### src/rtl/pmem_scheduler_if.sv
// Bundle of the three L1 requester ports and the cacheline adaptor port.
// slave is the scheduler's view; master is the requesters plus adaptor side.
interface pmem_scheduler_if #(parameter int LW = 256);
    logic          i_read;
    logic [31:0]   i_address;
    logic [LW-1:0] i_rdata;
    logic          i_resp;
    logic          d_read;
    logic          d_write;
    logic [31:0]   d_address;
    logic [LW-1:0] d_wdata;
    logic [LW-1:0] d_rdata;
    logic          d_resp;
    logic          p_read;
    logic [31:0]   p_address;
    logic [LW-1:0] p_rdata;
    logic          p_resp;
    logic          mem_read;
    logic          mem_write;
    logic [31:0]   mem_address;
    logic [LW-1:0] mem_wdata;
    logic [LW-1:0] mem_rdata;
    logic          mem_resp;

    modport slave (
        input  i_read, i_address, d_read, d_write, d_address, d_wdata,
               p_read, p_address, mem_rdata, mem_resp,
        output i_rdata, i_resp, d_rdata, d_resp, p_rdata, p_resp,
               mem_read, mem_write, mem_address, mem_wdata
    );
    modport master (
        output i_read, i_address, d_read, d_write, d_address, d_wdata,
               p_read, p_address, mem_rdata, mem_resp,
        input  i_rdata, i_resp, d_rdata, d_resp, p_rdata, p_resp,
               mem_read, mem_write, mem_address, mem_wdata
    );
endinterface

### src/rtl/pmem_scheduler.sv
// One-line-at-a-time scheduler for I-fill, D-fill/writeback and prefetch,
// fixed priority D > I > P with aging override and I/P same-line coalescing.
module pmem_scheduler #(
    parameter int s_offset     = 5,
    parameter int STARVE_LIMIT = 8
) (
    input logic             clk,
    input logic             reset_n,
    pmem_scheduler_if.slave bus
);
    localparam int LW = (2**s_offset) * 8;
    localparam int RD = 0;
    localparam int RI = 1;
    localparam int RP = 2;
    localparam logic [31:0] LINE_MASK = ~((32'd1 << s_offset) - 32'd1);

    typedef enum logic [1:0] {IDLE, BUSY, DONE} state_t;

    state_t          state, state_nx;
    logic [2:0]      req, starved, win, gnt;
    logic [2:0][3:0] age, age_nx;
    logic            coal, coal_nx, op_wr;
    logic [31:0]     sel_addr, addr;
    logic [LW-1:0]   wdata, line;

    function automatic logic [2:0] pick(input logic [2:0] v);
        if (v[RD]) return 3'b001;
        if (v[RI]) return 3'b010;
        if (v[RP]) return 3'b100;
        return 3'b000;
    endfunction

    assign req = {bus.p_read, bus.i_read, bus.d_read | bus.d_write};

    always_comb begin
        starved = '0;
        for (int k = 0; k < 3; k++)
            starved[k] = req[k] && (age[k] >= 4'(STARVE_LIMIT));
        win = pick((|starved) ? starved : req);
        sel_addr = win[RD] ? bus.d_address : (win[RI] ? bus.i_address : bus.p_address);
        coal_nx = win[RI] && bus.p_read &&
                  ((bus.i_address & LINE_MASK) == (bus.p_address & LINE_MASK));
    end

    // Losers age (saturating), winners and idle requesters restart from zero.
    always_comb begin
        age_nx = '0;
        for (int k = 0; k < 3; k++) begin
            if (!req[k] || win[k])    age_nx[k] = 4'd0;
            else if (age[k] != 4'hf)  age_nx[k] = age[k] + 4'd1;
            else                      age_nx[k] = age[k];
        end
        if (coal_nx) age_nx[RP] = 4'd0;
    end

    always_comb begin
        state_nx = state;
        case (state)
            IDLE:    if (|req) state_nx = BUSY;
            BUSY:    if (bus.mem_resp) state_nx = DONE;
            DONE:    state_nx = IDLE;
            default: state_nx = IDLE;
        endcase
    end

    always_ff @(posedge clk or negedge reset_n) begin
        if (!reset_n) state <= IDLE;
        else          state <= state_nx;
    end

    always_ff @(posedge clk or negedge reset_n) begin
        if (!reset_n) begin
            gnt   <= '0;
            coal  <= 1'b0;
            op_wr <= 1'b0;
            age   <= '0;
            addr  <= '0;
            wdata <= '0;
            line  <= '0;
        end else begin
            if (state == IDLE && |req) begin
                gnt   <= win;
                coal  <= coal_nx;
                age   <= age_nx;
                op_wr <= win[RD] & bus.d_write;
                addr  <= sel_addr & LINE_MASK;
                wdata <= bus.d_wdata;
            end
            if (state == BUSY && bus.mem_resp) line <= bus.mem_rdata;
        end
    end

    assign bus.mem_read    = (state == BUSY) && !op_wr;
    assign bus.mem_write   = (state == BUSY) && op_wr;
    assign bus.mem_address = addr;
    assign bus.mem_wdata   = wdata;
    assign bus.i_resp      = (state == DONE) && gnt[RI];
    assign bus.d_resp      = (state == DONE) && gnt[RD];
    assign bus.p_resp      = (state == DONE) && (gnt[RP] || coal);
    assign bus.i_rdata     = line;
    assign bus.d_rdata     = line;
    assign bus.p_rdata     = line;
endmodule

### src/flat_wrapper.sv
// flat-port wrapper written by rule: the top's interface ports become plain ports
module pmem_scheduler_flat 
#(
    parameter int s_offset     = 5,
    parameter int STARVE_LIMIT = 8
)
  (clk, reset_n, bus_i_read, bus_i_address, bus_d_read, bus_d_write, bus_d_address, bus_d_wdata, bus_p_read, bus_p_address, bus_mem_rdata, bus_mem_resp, bus_i_rdata, bus_i_resp, bus_d_rdata, bus_d_resp, bus_p_rdata, bus_p_resp, bus_mem_read, bus_mem_write, bus_mem_address, bus_mem_wdata);
  pmem_scheduler_if #(.LW(256)) bus_i ();
  input logic clk;
  input logic reset_n;
  input wire logic [$bits(bus_i.i_read)-1:0] bus_i_read;
  input wire logic [$bits(bus_i.i_address)-1:0] bus_i_address;
  input wire logic [$bits(bus_i.d_read)-1:0] bus_d_read;
  input wire logic [$bits(bus_i.d_write)-1:0] bus_d_write;
  input wire logic [$bits(bus_i.d_address)-1:0] bus_d_address;
  input wire logic [$bits(bus_i.d_wdata)-1:0] bus_d_wdata;
  input wire logic [$bits(bus_i.p_read)-1:0] bus_p_read;
  input wire logic [$bits(bus_i.p_address)-1:0] bus_p_address;
  input wire logic [$bits(bus_i.mem_rdata)-1:0] bus_mem_rdata;
  input wire logic [$bits(bus_i.mem_resp)-1:0] bus_mem_resp;
  output wire logic [$bits(bus_i.i_rdata)-1:0] bus_i_rdata;
  output wire logic [$bits(bus_i.i_resp)-1:0] bus_i_resp;
  output wire logic [$bits(bus_i.d_rdata)-1:0] bus_d_rdata;
  output wire logic [$bits(bus_i.d_resp)-1:0] bus_d_resp;
  output wire logic [$bits(bus_i.p_rdata)-1:0] bus_p_rdata;
  output wire logic [$bits(bus_i.p_resp)-1:0] bus_p_resp;
  output wire logic [$bits(bus_i.mem_read)-1:0] bus_mem_read;
  output wire logic [$bits(bus_i.mem_write)-1:0] bus_mem_write;
  output wire logic [$bits(bus_i.mem_address)-1:0] bus_mem_address;
  output wire logic [$bits(bus_i.mem_wdata)-1:0] bus_mem_wdata;
  assign bus_i.i_read = bus_i_read;
  assign bus_i.i_address = bus_i_address;
  assign bus_i.d_read = bus_d_read;
  assign bus_i.d_write = bus_d_write;
  assign bus_i.d_address = bus_d_address;
  assign bus_i.d_wdata = bus_d_wdata;
  assign bus_i.p_read = bus_p_read;
  assign bus_i.p_address = bus_p_address;
  assign bus_i.mem_rdata = bus_mem_rdata;
  assign bus_i.mem_resp = bus_mem_resp;
  assign bus_i_rdata = bus_i.i_rdata;
  assign bus_i_resp = bus_i.i_resp;
  assign bus_d_rdata = bus_i.d_rdata;
  assign bus_d_resp = bus_i.d_resp;
  assign bus_p_rdata = bus_i.p_rdata;
  assign bus_p_resp = bus_i.p_resp;
  assign bus_mem_read = bus_i.mem_read;
  assign bus_mem_write = bus_i.mem_write;
  assign bus_mem_address = bus_i.mem_address;
  assign bus_mem_wdata = bus_i.mem_wdata;
  pmem_scheduler #(.s_offset(s_offset), .STARVE_LIMIT(STARVE_LIMIT)) u_core (.clk(clk), .reset_n(reset_n), .bus(bus_i));
endmodule
### config.mk
export PLATFORM = asap7
export DESIGN_NAME = pmem_scheduler_flat
export DESIGN_NICKNAME = d
export VERILOG_FILES = /design/src/rtl/pmem_scheduler_if.sv /design/src/rtl/pmem_scheduler.sv /design/src/flat_wrapper.sv
export SDC_FILE = /design/constraint.sdc
export NUM_CORES = 1
export LEC_CHECK = 0
export ABC_AREA = 1
export BUFFER_PORTS_ARGS = -buffer_cell BUFx2_ASAP7_75t_R
export CORE_AREA = 2.5 2.5 54.4 54.6
export CORNER = BC
export DETAILED_ROUTE_END_ITERATION = 10
export DIE_AREA = 0 0 56.9 57.1
export HOLD_SLACK_MARGIN = 3.0
export MAX_ROUTING_LAYER = M5
export SETUP_SLACK_MARGIN = 40.0
export SLEW_MARGIN = 20
export SYNTH_ARGS = -nofsm -noshare
export SYNTH_HDL_FRONTEND = slang
export SYNTH_SLANG_ARGS = --single-unit
### constraint.sdc
# times in ps, capacitances in fF
create_clock -name clk -period 282 [get_ports clk]
set_clock_uncertainty 20 [all_clocks]
set_input_delay 56.4 -clock clk [delete_from_list [all_inputs] [get_ports clk]]
set_output_delay 56.4 -clock clk [all_outputs]
set_load 1 [all_outputs]
==> results of run 1 <==
[Yosys cell counts, types with 5 or more instances]
cell type / count / area, um2
BUFx2: 665 / 48.5
INVx1: 599 / 26.2
AO21x1: 573 / 50.1
DFFASRHQNx1: 558 / 212
NOR2x1: 308 / 26.9
AND3x1: 266 / 23.3
NAND2x1: 87 / 7.61
AO22x2: 19 / 2.77
XOR2x2: 13 / 2.08
OAI21x1: 10 / 1.17
AO22x1: 8 / 1.05
AOI21x1: 8 / 0.933
AOI22x1: 5 / 0.729
XNOR2x2: 5 / 0.802
[what timing repair did]
action | CTS | global route
setup buffers | 16 | 135
hold buffers | 1097 | 605
pin swaps | 6 | 20
endpoints found under the hold margin | 685 | 466
resized for setup | 415 | 739
setup endpoints to repair | 1410 | 984
gates cloned | 6 | 57
[sequential cells by signal, indices dropped and copies added, names as in the netlist]
name,cells
u_core.age,12
u_core.bus.d_rdata,256
u_core.bus.mem_address,27
u_core.bus.mem_wdata,256
u_core.coal,1
u_core.gnt,3
u_core.op_wr,1
u_core.state,2
[area by class of cell]
cell class / count / area share [%]
Clock buffer: 45 / 2.22
Clock inverter: 14 / 0.305
Inverter: 602 / 4.17
Multi-Input combinational cell: 1330 / 17.7
Sequential cell: 558 / 28.9
Tap cell: 578 / 2.30
Tie cell: 563 / 3.37
Timing Repair Buffer: 3680 / 41.1
[power groups by stage]
stage               logic (uW)  clock network (uW)  registers, uW
global route             15400                3100           6320
floorplan                 6620                   0           5860
detailed placement       11200                   0           6030
finish                   14800                3000           6270
CTS                      12300                3030           6040
global placement         11100                   0           6030
[cell families after synthesis]
group	count (synthesis)	share of synthesized area [%]
buf+inv	1278	18.8
xor+xnor	18	0.706
flops	558	51.7
compound gates	630	14.1
simple gates	680	14.7
other cells	2	0.0214
[routing by layer]
layer | GRT usage [%] | part of all wire [%]
M7 | - | 0
M6 | - | 0
M5 | 4.30 | 8.0
M4 | 5.70 | 17
M3 | 19.5 | 46
M2 | 19.2 | 29
[stage by stage]
step                setup slack, ps  instances  setup TNS, ps  util [%]
global placement               7.54       5395              0      19.9
floorplan                      49.4       3727              0         -
global route                   14.7       7370              0      27.2
detailed placement             6.92       5395              0      19.9
CTS                           -13.9       6573          -68.5      24.0
finish                         27.3       7370              0      27.2
[critical path: stages, from the launching register on]
cell	delay [ps]
DFFASRHQNx1	44
BUFx3	18
BUFx6f	13
AND3x1	18
BUFx3	13
[worst max-delay path by stage]
stage	startpoint	endpoint	slack, ps	cells after the start
detailed placement	bus_p_read	u_core.bus.mem_wdata[243]$_DFFE_PN0P_	7	9
global placement	bus_p_read	u_core.bus.mem_wdata[228]$_DFFE_PN0P_	8	9
floorplan	bus_d_write	u_core.bus.mem_address[12]$_DFFE_PN0P_	49	9
global route	u_core.state[0]$_DFFE_PN0P_	bus_mem_write	15	4
CTS	u_core.state[0]$_DFFE_PN0P_	bus_mem_write	-14	4
finish	u_core.state[0]$_DFFE_PN0P_	bus_i_resp	27	4
==> qor.yml, run 1 <==
worst_hold_path:
  holdPathEnd: "u_core.bus.d_rdata[155]$_DFFE_PN0P_"
  min_path_cells: 5
  hold_class: "input pin to flop"
  hold_start: "bus_mem_rdata[155]"
sta:
  setup_viol: 0
  period_minus_slack_ps: 255
  rsz0062_at_grt: "yes"
  period_share_pct: 90.3
  worstMarginPinSlew_ps: 149
  max_clock_freq_mhz: 3930
  timing.hold.ws_ps: 6.33
  drv_slew: 0
  slew_headroom_pct: 53.4
  hold_viol: 0
setup_path:
  cp_data_required_time_ps: 206
  cp.arrival_ps: 178
  r2r-end: "u_core.bus.d_rdata[165]$_DFFE_PN0P_"
  reg2reg_slack_ps: 28
  crit_fanout: 3
  cp-end-kind: "output port"
  cp-start-kind: "flop"
  r2r_cells: 11
  critPathKind: "flop to output port"
  reg2reg_from: "u_core.state[0]$_DFFE_PN0P_"
pwr:
  swShare_pct: 40.9
  seq_power_share_pct: 26.0
  irDropWorstVdd_mv: 8.77
  p_switching_uw: 9840
  power_uw: 24100
  power.leakage_uw: 0.376
  power_frac_comb_pct: 61.5
  p_clk_share_pct: 12.5
  internal_power_uw: 14200
  p_per_area_nw_per_um2: 32900
final_layout:
  area_delta_synth_final_pct: 78.8
  regArea_um2: 212
  fillers: 10310
  multi_input_area_um2: 129
  drive_above_1_share_pct: 61.7
  nNetsFinal: 7384
  antenna_cells: 0
  final_common_cell: "BUFx2"
  layout_common_cells: "BUFx2 (2946), AO21x1 (572), DFFASRHQNx1 (558), TIEHIx1 (558), BUFx3 (505)"
  final_cell_area_um2: 732
floorplan:
  die_height_um: 57.1
  core.rowCount: 192
  dieArea_um2: 3250
  start_util_pct: 15.2
  io_pins: 1676
  die_x_um: 56.9
  core_um2: 2690
global_routing:
  grt_pass1_wl_um: 35800
  grt_pass1_vias: 38521
  grt_overflow: 0
  grt_max_degree: 56
  grt_usage_pct: 12.9
clocking:
  cts.path.max_buffers: 3
  cts_tree: "done"
  cts_max_level: 2
  clkSlewWorstSetupHoldPaths_ps: 17
  worstSkewPairLatency_ps: 77
  cts_buffers: 34
  cts_num_sinks: 558
  root_buffer: "BUFx16f"
route:
  route.m4.wl_um: 5180
  post_drt_wl_per_cell_um: 4.14
  antenna_left: 0
  vias_per_cell: 6.67
  routed_wl_um: 30500
  drc: 0
  drt_iter0_drc: 1467
  vias: 49172
  wl_m2_um: 8950
  route.m3.wl_um: 13900
  firstDrtPassIters: 6
synthesis:
  yosys_register_bits: 558
  synth_flop_cell: "DFFASRHQNx1"
  avgSynthCellArea_um2: 0.129
  ys_seq_area_share_pct: 51.7
  synthCells: 3166
  yosysWarnings: 1
  postSynth.asyncResetShare_pct: 100
  synth_area_um2: 409
  synthDistinctLibCells: 33
placed_design:
  routabilityCongestion: 0.790
  place_area_um2: 533
  dp_hpwl_um: 24100
  io_buffers: 1655
run:
  maxCapViolCount: 0
run_status:
  status: "completed"
Power figures use the tool's default switching activity.
==> run 2, diff against run 1 <==
--- a/config.mk
+++ b/config.mk
@@ -5,12 +5,11 @@
 export SDC_FILE = /design/constraint.sdc
 export NUM_CORES = 1
 export LEC_CHECK = 0
-export ABC_AREA = 1
 export BUFFER_PORTS_ARGS = -buffer_cell BUFx2_ASAP7_75t_R
-export CORE_AREA = 2.5 2.5 54.4 54.6
+export CORE_AREA = 2.5 2.5 54.2 54.4
 export CORNER = BC
 export DETAILED_ROUTE_END_ITERATION = 10
-export DIE_AREA = 0 0 56.9 57.1
+export DIE_AREA = 0 0 56.7 56.9
 export HOLD_SLACK_MARGIN = 3.0
 export MAX_ROUTING_LAYER = M5
 export SETUP_SLACK_MARGIN = 40.0
==> run 2 against run 1 <==
  * Clock power barely moved
  * Cell area decreased by 2.5%
  * Global-route usage fell by 0.12 points
  * Utilization fell by 0.44 points
  * Synthesized cell count shrank 5.5%
  * Critical path depth rose by 4
  * Fmax fell by 2.5%
  * Area after synthesis decreased by 0.48%
  * Die area shrank 0.70%
  * Flip-flop and latch count stayed put
  * Sequential share of layout area up 0.76 points
  * Largest power group unchanged
==> qor.yml, run 2 <==
setup_path:
  cp_data_required_time_ps: 317  # +112 ps
  worstPathCellList: "BUFx3 -> AND2x2 -> OA21x2 -> BUFx6f -> BUFx12f -> BUFx6f -> AND2x2 -> AO21x1"
  worstSetupStartpoint: "u_core.state[1]$_DFFE_PN0P_"
  reg2reg_from: "u_core.state[1]$_DFFE_PN0P_"
  critPathMaxStageDelay_ps: 45  # +2 ps
  crit_fanout: 35  # +32
  reg2reg_slack_ps: 21  # -7 ps
  cp-start-kind: "flop"
  cp-end-kind: "flop"
  endpoint: "u_core.bus.mem_wdata[44]$_DFFE_PN0P_"
  cpMaxStageDelayCell: "DFFASRHQNx1"
  cp.arrival_ps: 296  # +118 ps
  critPathKind: "flop to flop"
  r2r_cells: 8  # -3
  r2r-end: "u_core.bus.mem_wdata[44]$_DFFE_PN0P_"
synthesis:
  synth_top_area_share_pct: 52.0  # +0.25 points
  synth_area_um2: 407  # -0.48%
  yosys_register_bits: 558  # unchanged
  avgSynthCellArea_um2: 0.136  # +5.3%
  synthTopCellsByArea: "DFFASRHQNx1 (52%), BUFx2 (11%), AO21x1 (9.0%)"
  synth_top_cell_by_area: "DFFASRHQNx1"
  yosysWarnings: 1  # unchanged
  synth_flop_cell: "DFFASRHQNx1"
  ys_seq_area_share_pct: 52.0  # +0.25 points
  yosys.cell_count.top_type: "BUFx2"
  synthDistinctLibCells: 40  # +21%
  synthCells: 2993  # -5.5%
  postSynth.asyncResetShare_pct: 100  # unchanged
  yosys-top-cells-count: "BUFx2 (615), INVx1 (561), DFFASRHQNx1 (558), AO21x1 (418), NOR2x1 (269)"
final_layout:
  area_delta_synth_final_pct: 75.1
  fillers: 10205  # -1.0%
  antenna_cells: 0  # unchanged
  layout_common_cells: "BUFx2 (2651), BUFx3 (830), DFFASRHQNx1 (558), TIEHIx1 (558), AO21x1 (418)"
  nNetsFinal: 7194  # -2.6%
  drive_above_1_share_pct: 66.6  # +4.9 points
  final_cell_area_um2: 713  # -2.5%
  final_common_cell: "BUFx2"
clocking:
  cts_buffers: 34  # unchanged
  cts_max_level: 2  # unchanged
  cts_num_sinks: 558  # unchanged
  cts_tree: "done"
  root_buffer: "BUFx16f"
  clkSlewWorstSetupHoldPaths_ps: 16  # about the same
  cts.path.max_buffers: 3  # unchanged
  worstSkewPairLatency_ps: 73  # -4 ps
sta:
  hold_viol: 0  # unchanged
  period_share_pct: 92.6  # +2.3 points
  period_minus_slack_ps: 261  # +6.47 ps
  rsz0062_at_grt: "yes"
  slew_headroom_pct: 50.8  # -2.6 points
  timing.hold.ws_ps: 7.98  # +1.65 ps
  max_clock_freq_mhz: 3830  # -2.5%
  worstMarginPinSlew_ps: 158  # +8.44 ps
  setup_viol: 0  # unchanged
  drv_slew: 0  # unchanged
floorplan:
  core_um2: 2660  # -0.94%
  io_pins: 1676  # unchanged
  core.rowCount: 191  # -0.52%
  die_x_um: 56.7  # -0.35%
  die_height_um: 56.9  # -0.35%
  start_util_pct: 15.3  # +0.070 points
  dieArea_um2: 3230  # -0.70%
route:
  vias: 46989  # -4.4%
  vias_per_cell: 6.55  # -1.9%
  routed_wl_um: 29400  # -3.6%
  drc: 0  # unchanged
  route.m3.wl_um: 12600  # -9.4%
  wl_m2_um: 8260  # -7.7%
  route.m4.wl_um: 5720  # +10%
  firstDrtPassIters: 4  # -2
  antenna_left: 0  # unchanged
  post_drt_wl_per_cell_um: 4.09  # -1.0%
  drt_iter0_drc: 1302  # -11%
pwr:
  irDropWorstVdd_mv: 11.2  # +28%
  p_per_area_nw_per_um2: 33300  # +1.1%
  power.leakage_uw: 0.377  # +0.20%
placed_design:
  dp_hpwl_um: 24000  # -0.42%
  io_buffers: 1655  # unchanged
  routabilityCongestion: 0.868  # +9.8%
  place_area_um2: 529  # -0.87%
global_routing:
  grt_pass1_wl_um: 35000  # -2.0%
  grt_overflow: 0  # unchanged
  grt_pass1_vias: 37240  # -3.3%
  grt_max_degree: 52  # -7.1%
  grt_usage_pct: 12.7  # -0.12 points
run:
  maxCapViolCount: 0  # unchanged
worst_hold_path:
  hold_class: "input pin to flop"
run_status:
  status: "completed"
-- run 2: changes by cell type after synthesis, sizes merged, moves of 20 or more --
| cell | change |
|---|---|
| AND2 | +253 |
| NAND2 | -54 |
| AO22 | -20 |
| INV | -40 |
| NOR2 | -40 |
| AND3 | -261 |
| AO21 | -55 |
| BUF | -26 |
| OA21 | +35 |
| AO222 | +27 |
-- run 2: critical path, delay by kind of cell (launching register included) --
kind | cells | cell delay (ps)
compound gates | 2 | 32
buf+inv | 4 | 74
flops | 1 | 45
simple gates | 2 | 35
-- run 2: what timing repair did --
action | in CTS | in global routing
hold buffers | 1088 | 529
setup buffers | 151 | 112
cloned | 0 | 13
setup endpoints to repair | 882 | 1046
hold endpoints to repair | 702 | 327
pin swaps | 0 | 3
resized for setup | 661 | 395
-- run 2: cell type report --
class / count / area (um2) / share of cell area, %
Clock buffer: 46 / 16.3 / 2.28
Clock inverter: 15 / 3.12 / 0.438
Inverter: 562 / 28.3 / 3.97
Multi-Input combinational cell: 1222 / 121 / 16.9
Sequential cell: 558 / 212 / 29.7
Tap cell: 575 / 16.8 / 2.35
Tie cell: 563 / 24.6 / 3.45
Timing Repair Buffer: 3638 / 292 / 40.9
-- run 2: worst min-delay path by stage --
stage                              startpoint                                      to  slack [ps]  depth (start not counted)
detailed placement  u_core.age[3]$_DFFE_PN0P_               u_core.age[3]$_DFFE_PN0P_          23                          1
CTS                         bus_mem_rdata[44]      u_core.bus.d_rdata[44]$_DFFE_PN0P_         -40                          4
finish                      bus_i_address[20]  u_core.bus.mem_address[20]$_DFFE_PN0P_           8                          4
global route                 bus_d_wdata[143]   u_core.bus.mem_wdata[143]$_DFFE_PN0P_           1                          5
global placement    u_core.age[6]$_DFFE_PN0P_               u_core.age[6]$_DFFE_PN0P_          22                          1
floorplan                             reset_n               u_core.age[0]$_DFFE_PN0P_          19                          0
-- run 2: power by group --
part	leakage [uW]	total [uW]	switching [uW]	internal [uW]
logic	0.294	14700	7150	7510
registers	0.0642	6050	945	5110
clock network	0.0182	3010	1240	1770
total	0.377	23700	9330	14400
-- run 2: metal layers --
metal | vias up | track usage, % | share of wire [%]
M4 | 1394 | 7.07 | 19
M5 | 0 | 4.73 | 9.6
M3 | 5748 | 18.2 | 43
M6 | 0 | - | 0
M7 | - | - | 0
M1 | 15151 | - | -
M2 | 24696 | 18.5 | 28
-- run 2: logic make-up (layout without fill, tap and decap cells) --
family / after synthesis / count (layout) / share of synthesized area [%]
AND/OR/NAND/NOR: 591 / 591 / 14.3
XOR/XNOR: 16 / 16 / 0.630
flip-flops: 558 / 558 / 52.0
buffers and inverters: 1212 / 4261 / 18.5
other: 2 / 563 / 0.0215
AO/OA/AOI/OAI: 614 / 615 / 14.6
-- run 2: through the flow --
| stage | std cells | setup TNS [ps] | worst slack [ps] | total power [uW] | utilization, % |
|---|---|---|---|---|---|
| after floorplan | 3554 | 0 | 64.2 | 12900 | - |
| after global routing | 7179 | 0 | 8.03 | 24400 | 26.8 |
| after CTS | 6525 | -2.30 | -2.30 | 22300 | 24.5 |
| after global placement | 5225 | 0 | 9.24 | 17400 | 19.9 |
| after detailed placement | 5225 | 0 | 6.70 | 17400 | 19.9 |
| final | 7179 | 0 | 20.8 | 23700 | 26.8 |
==> run 3, diff against run 2 <==
--- a/config.mk
+++ b/config.mk
@@ -8,8 +8,10 @@
 export BUFFER_PORTS_ARGS = -buffer_cell BUFx2_ASAP7_75t_R
 export CORE_AREA = 2.5 2.5 54.2 54.4
 export CORNER = BC
+export CTS_BUF_LIST = BUFx4_ASAP7_75t_R BUFx8_ASAP7_75t_R
 export DETAILED_ROUTE_END_ITERATION = 10
 export DIE_AREA = 0 0 56.7 56.9
+export GPL_ROUTABILITY_DRIVEN = 0
 export HOLD_SLACK_MARGIN = 3.0
 export MAX_ROUTING_LAYER = M5
 export SETUP_SLACK_MARGIN = 40.0
==> run 3 against run 2 <==
  * Critical path depth shrank 4
  * Sequential power rose by 0.7%
  * Fmax decreased by 0.54%
  * Non-clock buffer count increased by 285
  * Final cell count up 4.8%
  * Global-route usage increased by 0.11 points
  * Combinational power up 3%
  * Register-to-register slack improved by 5 ps
  * Flip-flop and latch count did not move
  * Die area unchanged
  * Critical endpoint is now bus_p_resp
==> qor.yml, run 3 (synthesized netlist as in run 2, its figures left out) <==
clocking:
  root_buffer: "BUFx8"
  clkSlewWorstSetupHoldPaths_ps: 12  # -5 ps
  cts_tree: "done"
  worstSkewPairLatency_ps: 76  # +3 ps
  cts_max_level: 3  # +1
  cts.path.max_buffers: 3  # unchanged
  cts_buffers: 73  # +110%
  cts_num_sinks: 558  # unchanged
route:
  vias: 49255  # +4.8%
  antenna_left: 0  # unchanged
  wl_m2_um: 8490  # +2.8%
  route.top_layer_used: "M5"
  post_drt_wl_per_cell_um: 4.04  # -1.3%
  drc: 0  # unchanged
  route.m4.wl_um: 5820  # +1.7%
  drt_iter0_drc: 1275  # -2.1%
  firstDrtPassIters: 4  # unchanged
  vias_per_cell: 6.55  # about the same
  routed_wl_um: 30400  # +3.5%
  route.m3.wl_um: 13000  # +3.3%
floorplan:
  core.rowCount: 191  # unchanged
  die_x_um: 56.7  # unchanged
  dieArea_um2: 3230  # unchanged
  io_pins: 1676  # unchanged
  core_um2: 2660  # unchanged
  start_util_pct: 15.3  # unchanged
  die_height_um: 56.9  # unchanged
pwr:
  power.leakage_uw: 0.391  # +3.9%
  irDropWorstVdd_mv: 8.70  # -23%
  seq_power_share_pct: 25.5  # about the same
  p_switching_uw: 9480  # +1.6%
  p_per_area_nw_per_um2: 32400  # -2.5%
  swShare_pct: 39.6  # +0.29 points
  p_clk_share_pct: 11.5  # -1.2 points
  power_frac_comb_pct: 63.0  # +1.2 points
  internal_power_uw: 14400  # +0.36%
  power_uw: 23900  # +0.84%
sta:
  fin_tns_setup_ps: 0  # unchanged
  period_share_pct: 93.1  # +0.51 points
  setup_ws_ps: 19.4  # -1.43 ps
  timing.hold.ws_ps: 11.6  # +3.62 ps
  drv_slew: 0  # unchanged
  setup_viol: 0  # unchanged
  period_minus_slack_ps: 263  # +1.43 ps
  hold_viol: 0  # unchanged
  max_clock_freq_mhz: 3810  # -0.54%
  slew_headroom_pct: 59.2  # +8.4 points
  worstMarginPinSlew_ps: 131  # -26.9 ps
  rsz0062_at_grt: "yes"
setup_path:
  cp-start-kind: "flop"
  r2r_cells: 8  # unchanged
  crit_fanout: 2  # -94%
  worstSetupStartpoint: "u_core.state[0]$_DFFE_PN0P_"
  endpoint: "bus_p_resp"
  cp-end-kind: "output port"
  cp_data_required_time_ps: 206  # -112 ps
  critPathKind: "flop to output port"
  r2r-end: "u_core.bus.mem_wdata[45]$_DFFE_PN0P_"
  cp.arrival_ps: 186  # -110 ps
  reg2reg_slack_ps: 25  # +5 ps
  reg2reg_from: "u_core.state[1]$_DFFE_PN0P_"
placed_design:
  io_buffers: 1655  # unchanged
  dp_hpwl_um: 24000  # unchanged
  dp_slack_ps: 6.70  # unchanged
  dp.cells: 5225  # unchanged
global_routing:
  grt_usage_pct: 12.9  # +0.11 points
  grt_overflow: 0  # unchanged
  grt_max_degree: 52  # unchanged
  grt_pass1_wl_um: 35200  # +0.55%
  grt_pass1_vias: 37725  # +1.3%
final_layout:
  multi_input_area_um2: 121  # +0.34%
  drive_above_1_share_pct: 68.8  # +2.1 points
  finalNonFillerCells: 7524  # +4.8%
  antenna_cells: 0  # unchanged
  final_common_cell: "BUFx2"
  fillers: 10001  # -2.0%
  nNetsFinal: 7518  # +4.5%
  layout_common_cells: "BUFx2 (2817), BUFx3 (916), DFFASRHQNx1 (558), TIEHIx1 (558), AO21x1 (418)"
  area_delta_synth_final_pct: 81.0
  regArea_um2: 212  # unchanged
run:
  maxCapViolCount: 0  # unchanged
run_status:
  status: "completed"
worst_hold_path:
  hold_class: "input pin to flop"
-- run 3: layer usage --
metal	up-vias	GRT usage [%]
M5	0	5.02
M7	-	-
M6	0	-
M2	25774	18.5
M4	1465	7.21
M3	6196	18.2
M1	15820	-
-- run 3: worst min-delay path by stage --
stage	start	endpoint	slack, ps	cells after the start
after floorplan	reset_n	u_core.age[0]$_DFFE_PN0P_	19	0
after global placement	u_core.age[6]$_DFFE_PN0P_	u_core.age[6]$_DFFE_PN0P_	22	1
after detailed placement	u_core.age[3]$_DFFE_PN0P_	u_core.age[3]$_DFFE_PN0P_	23	1
after CTS	bus_i_address[6]	u_core.bus.mem_address[6]$_DFFE_PN0P_	-25	3
after global routing	bus_mem_rdata[211]	u_core.bus.d_rdata[211]$_DFFE_PN0P_	2	5
final	bus_mem_rdata[107]	u_core.bus.d_rdata[107]$_DFFE_PN0P_	12	5
-- run 3: critical path, cell delays in order (launching register included) --
cell and delay [ps]:
DFFASRHQNx1 45, INVx2 8, OR2x6 20, AOI21x1 17
BUFx3 18
-- run 3: what timing repair did --
action	in CTS	in global routing
setup endpoints to repair	927	1168
resized for setup	724	538
pin swaps	0	3
hold buffers	1103	796
hold endpoints to repair	694	481
setup buffers	149	121
cloned	0	9
-- run 3: area by class of cell --
type                       instances  share of cell area, %
timing repair buffer            3923                   42.9
clock buffer                     104                   2.24
inverter                         562                   3.89
clock inverter                    17                  0.257
tap                              575                   2.27
tie                              563                   3.34
sequential                       558                   28.7
multi-input combinational       1222                   16.4
-- run 3: stage by stage --
stage / area, um2 / util, %
floorplan: 432 / -
global placement: 529 / 19.9
detailed placement: 529 / 19.9
CTS: 654 / 24.6
global route: 737 / 27.7
finish: 737 / 27.7
-- run 3: power by group through the flow --
stage | clock network [uW] | registers [uW] | logic [uW]
2_1_floorplan | 0 | 5900 | 7030
3_3_place_gp | 0 | 6000 | 11400
3_5_place_dp | 0 | 6010 | 11400
4_1_cts | 2740 | 6000 | 13400
5_1_grt | 2860 | 6140 | 15600
6_report | 2750 | 6090 | 15100
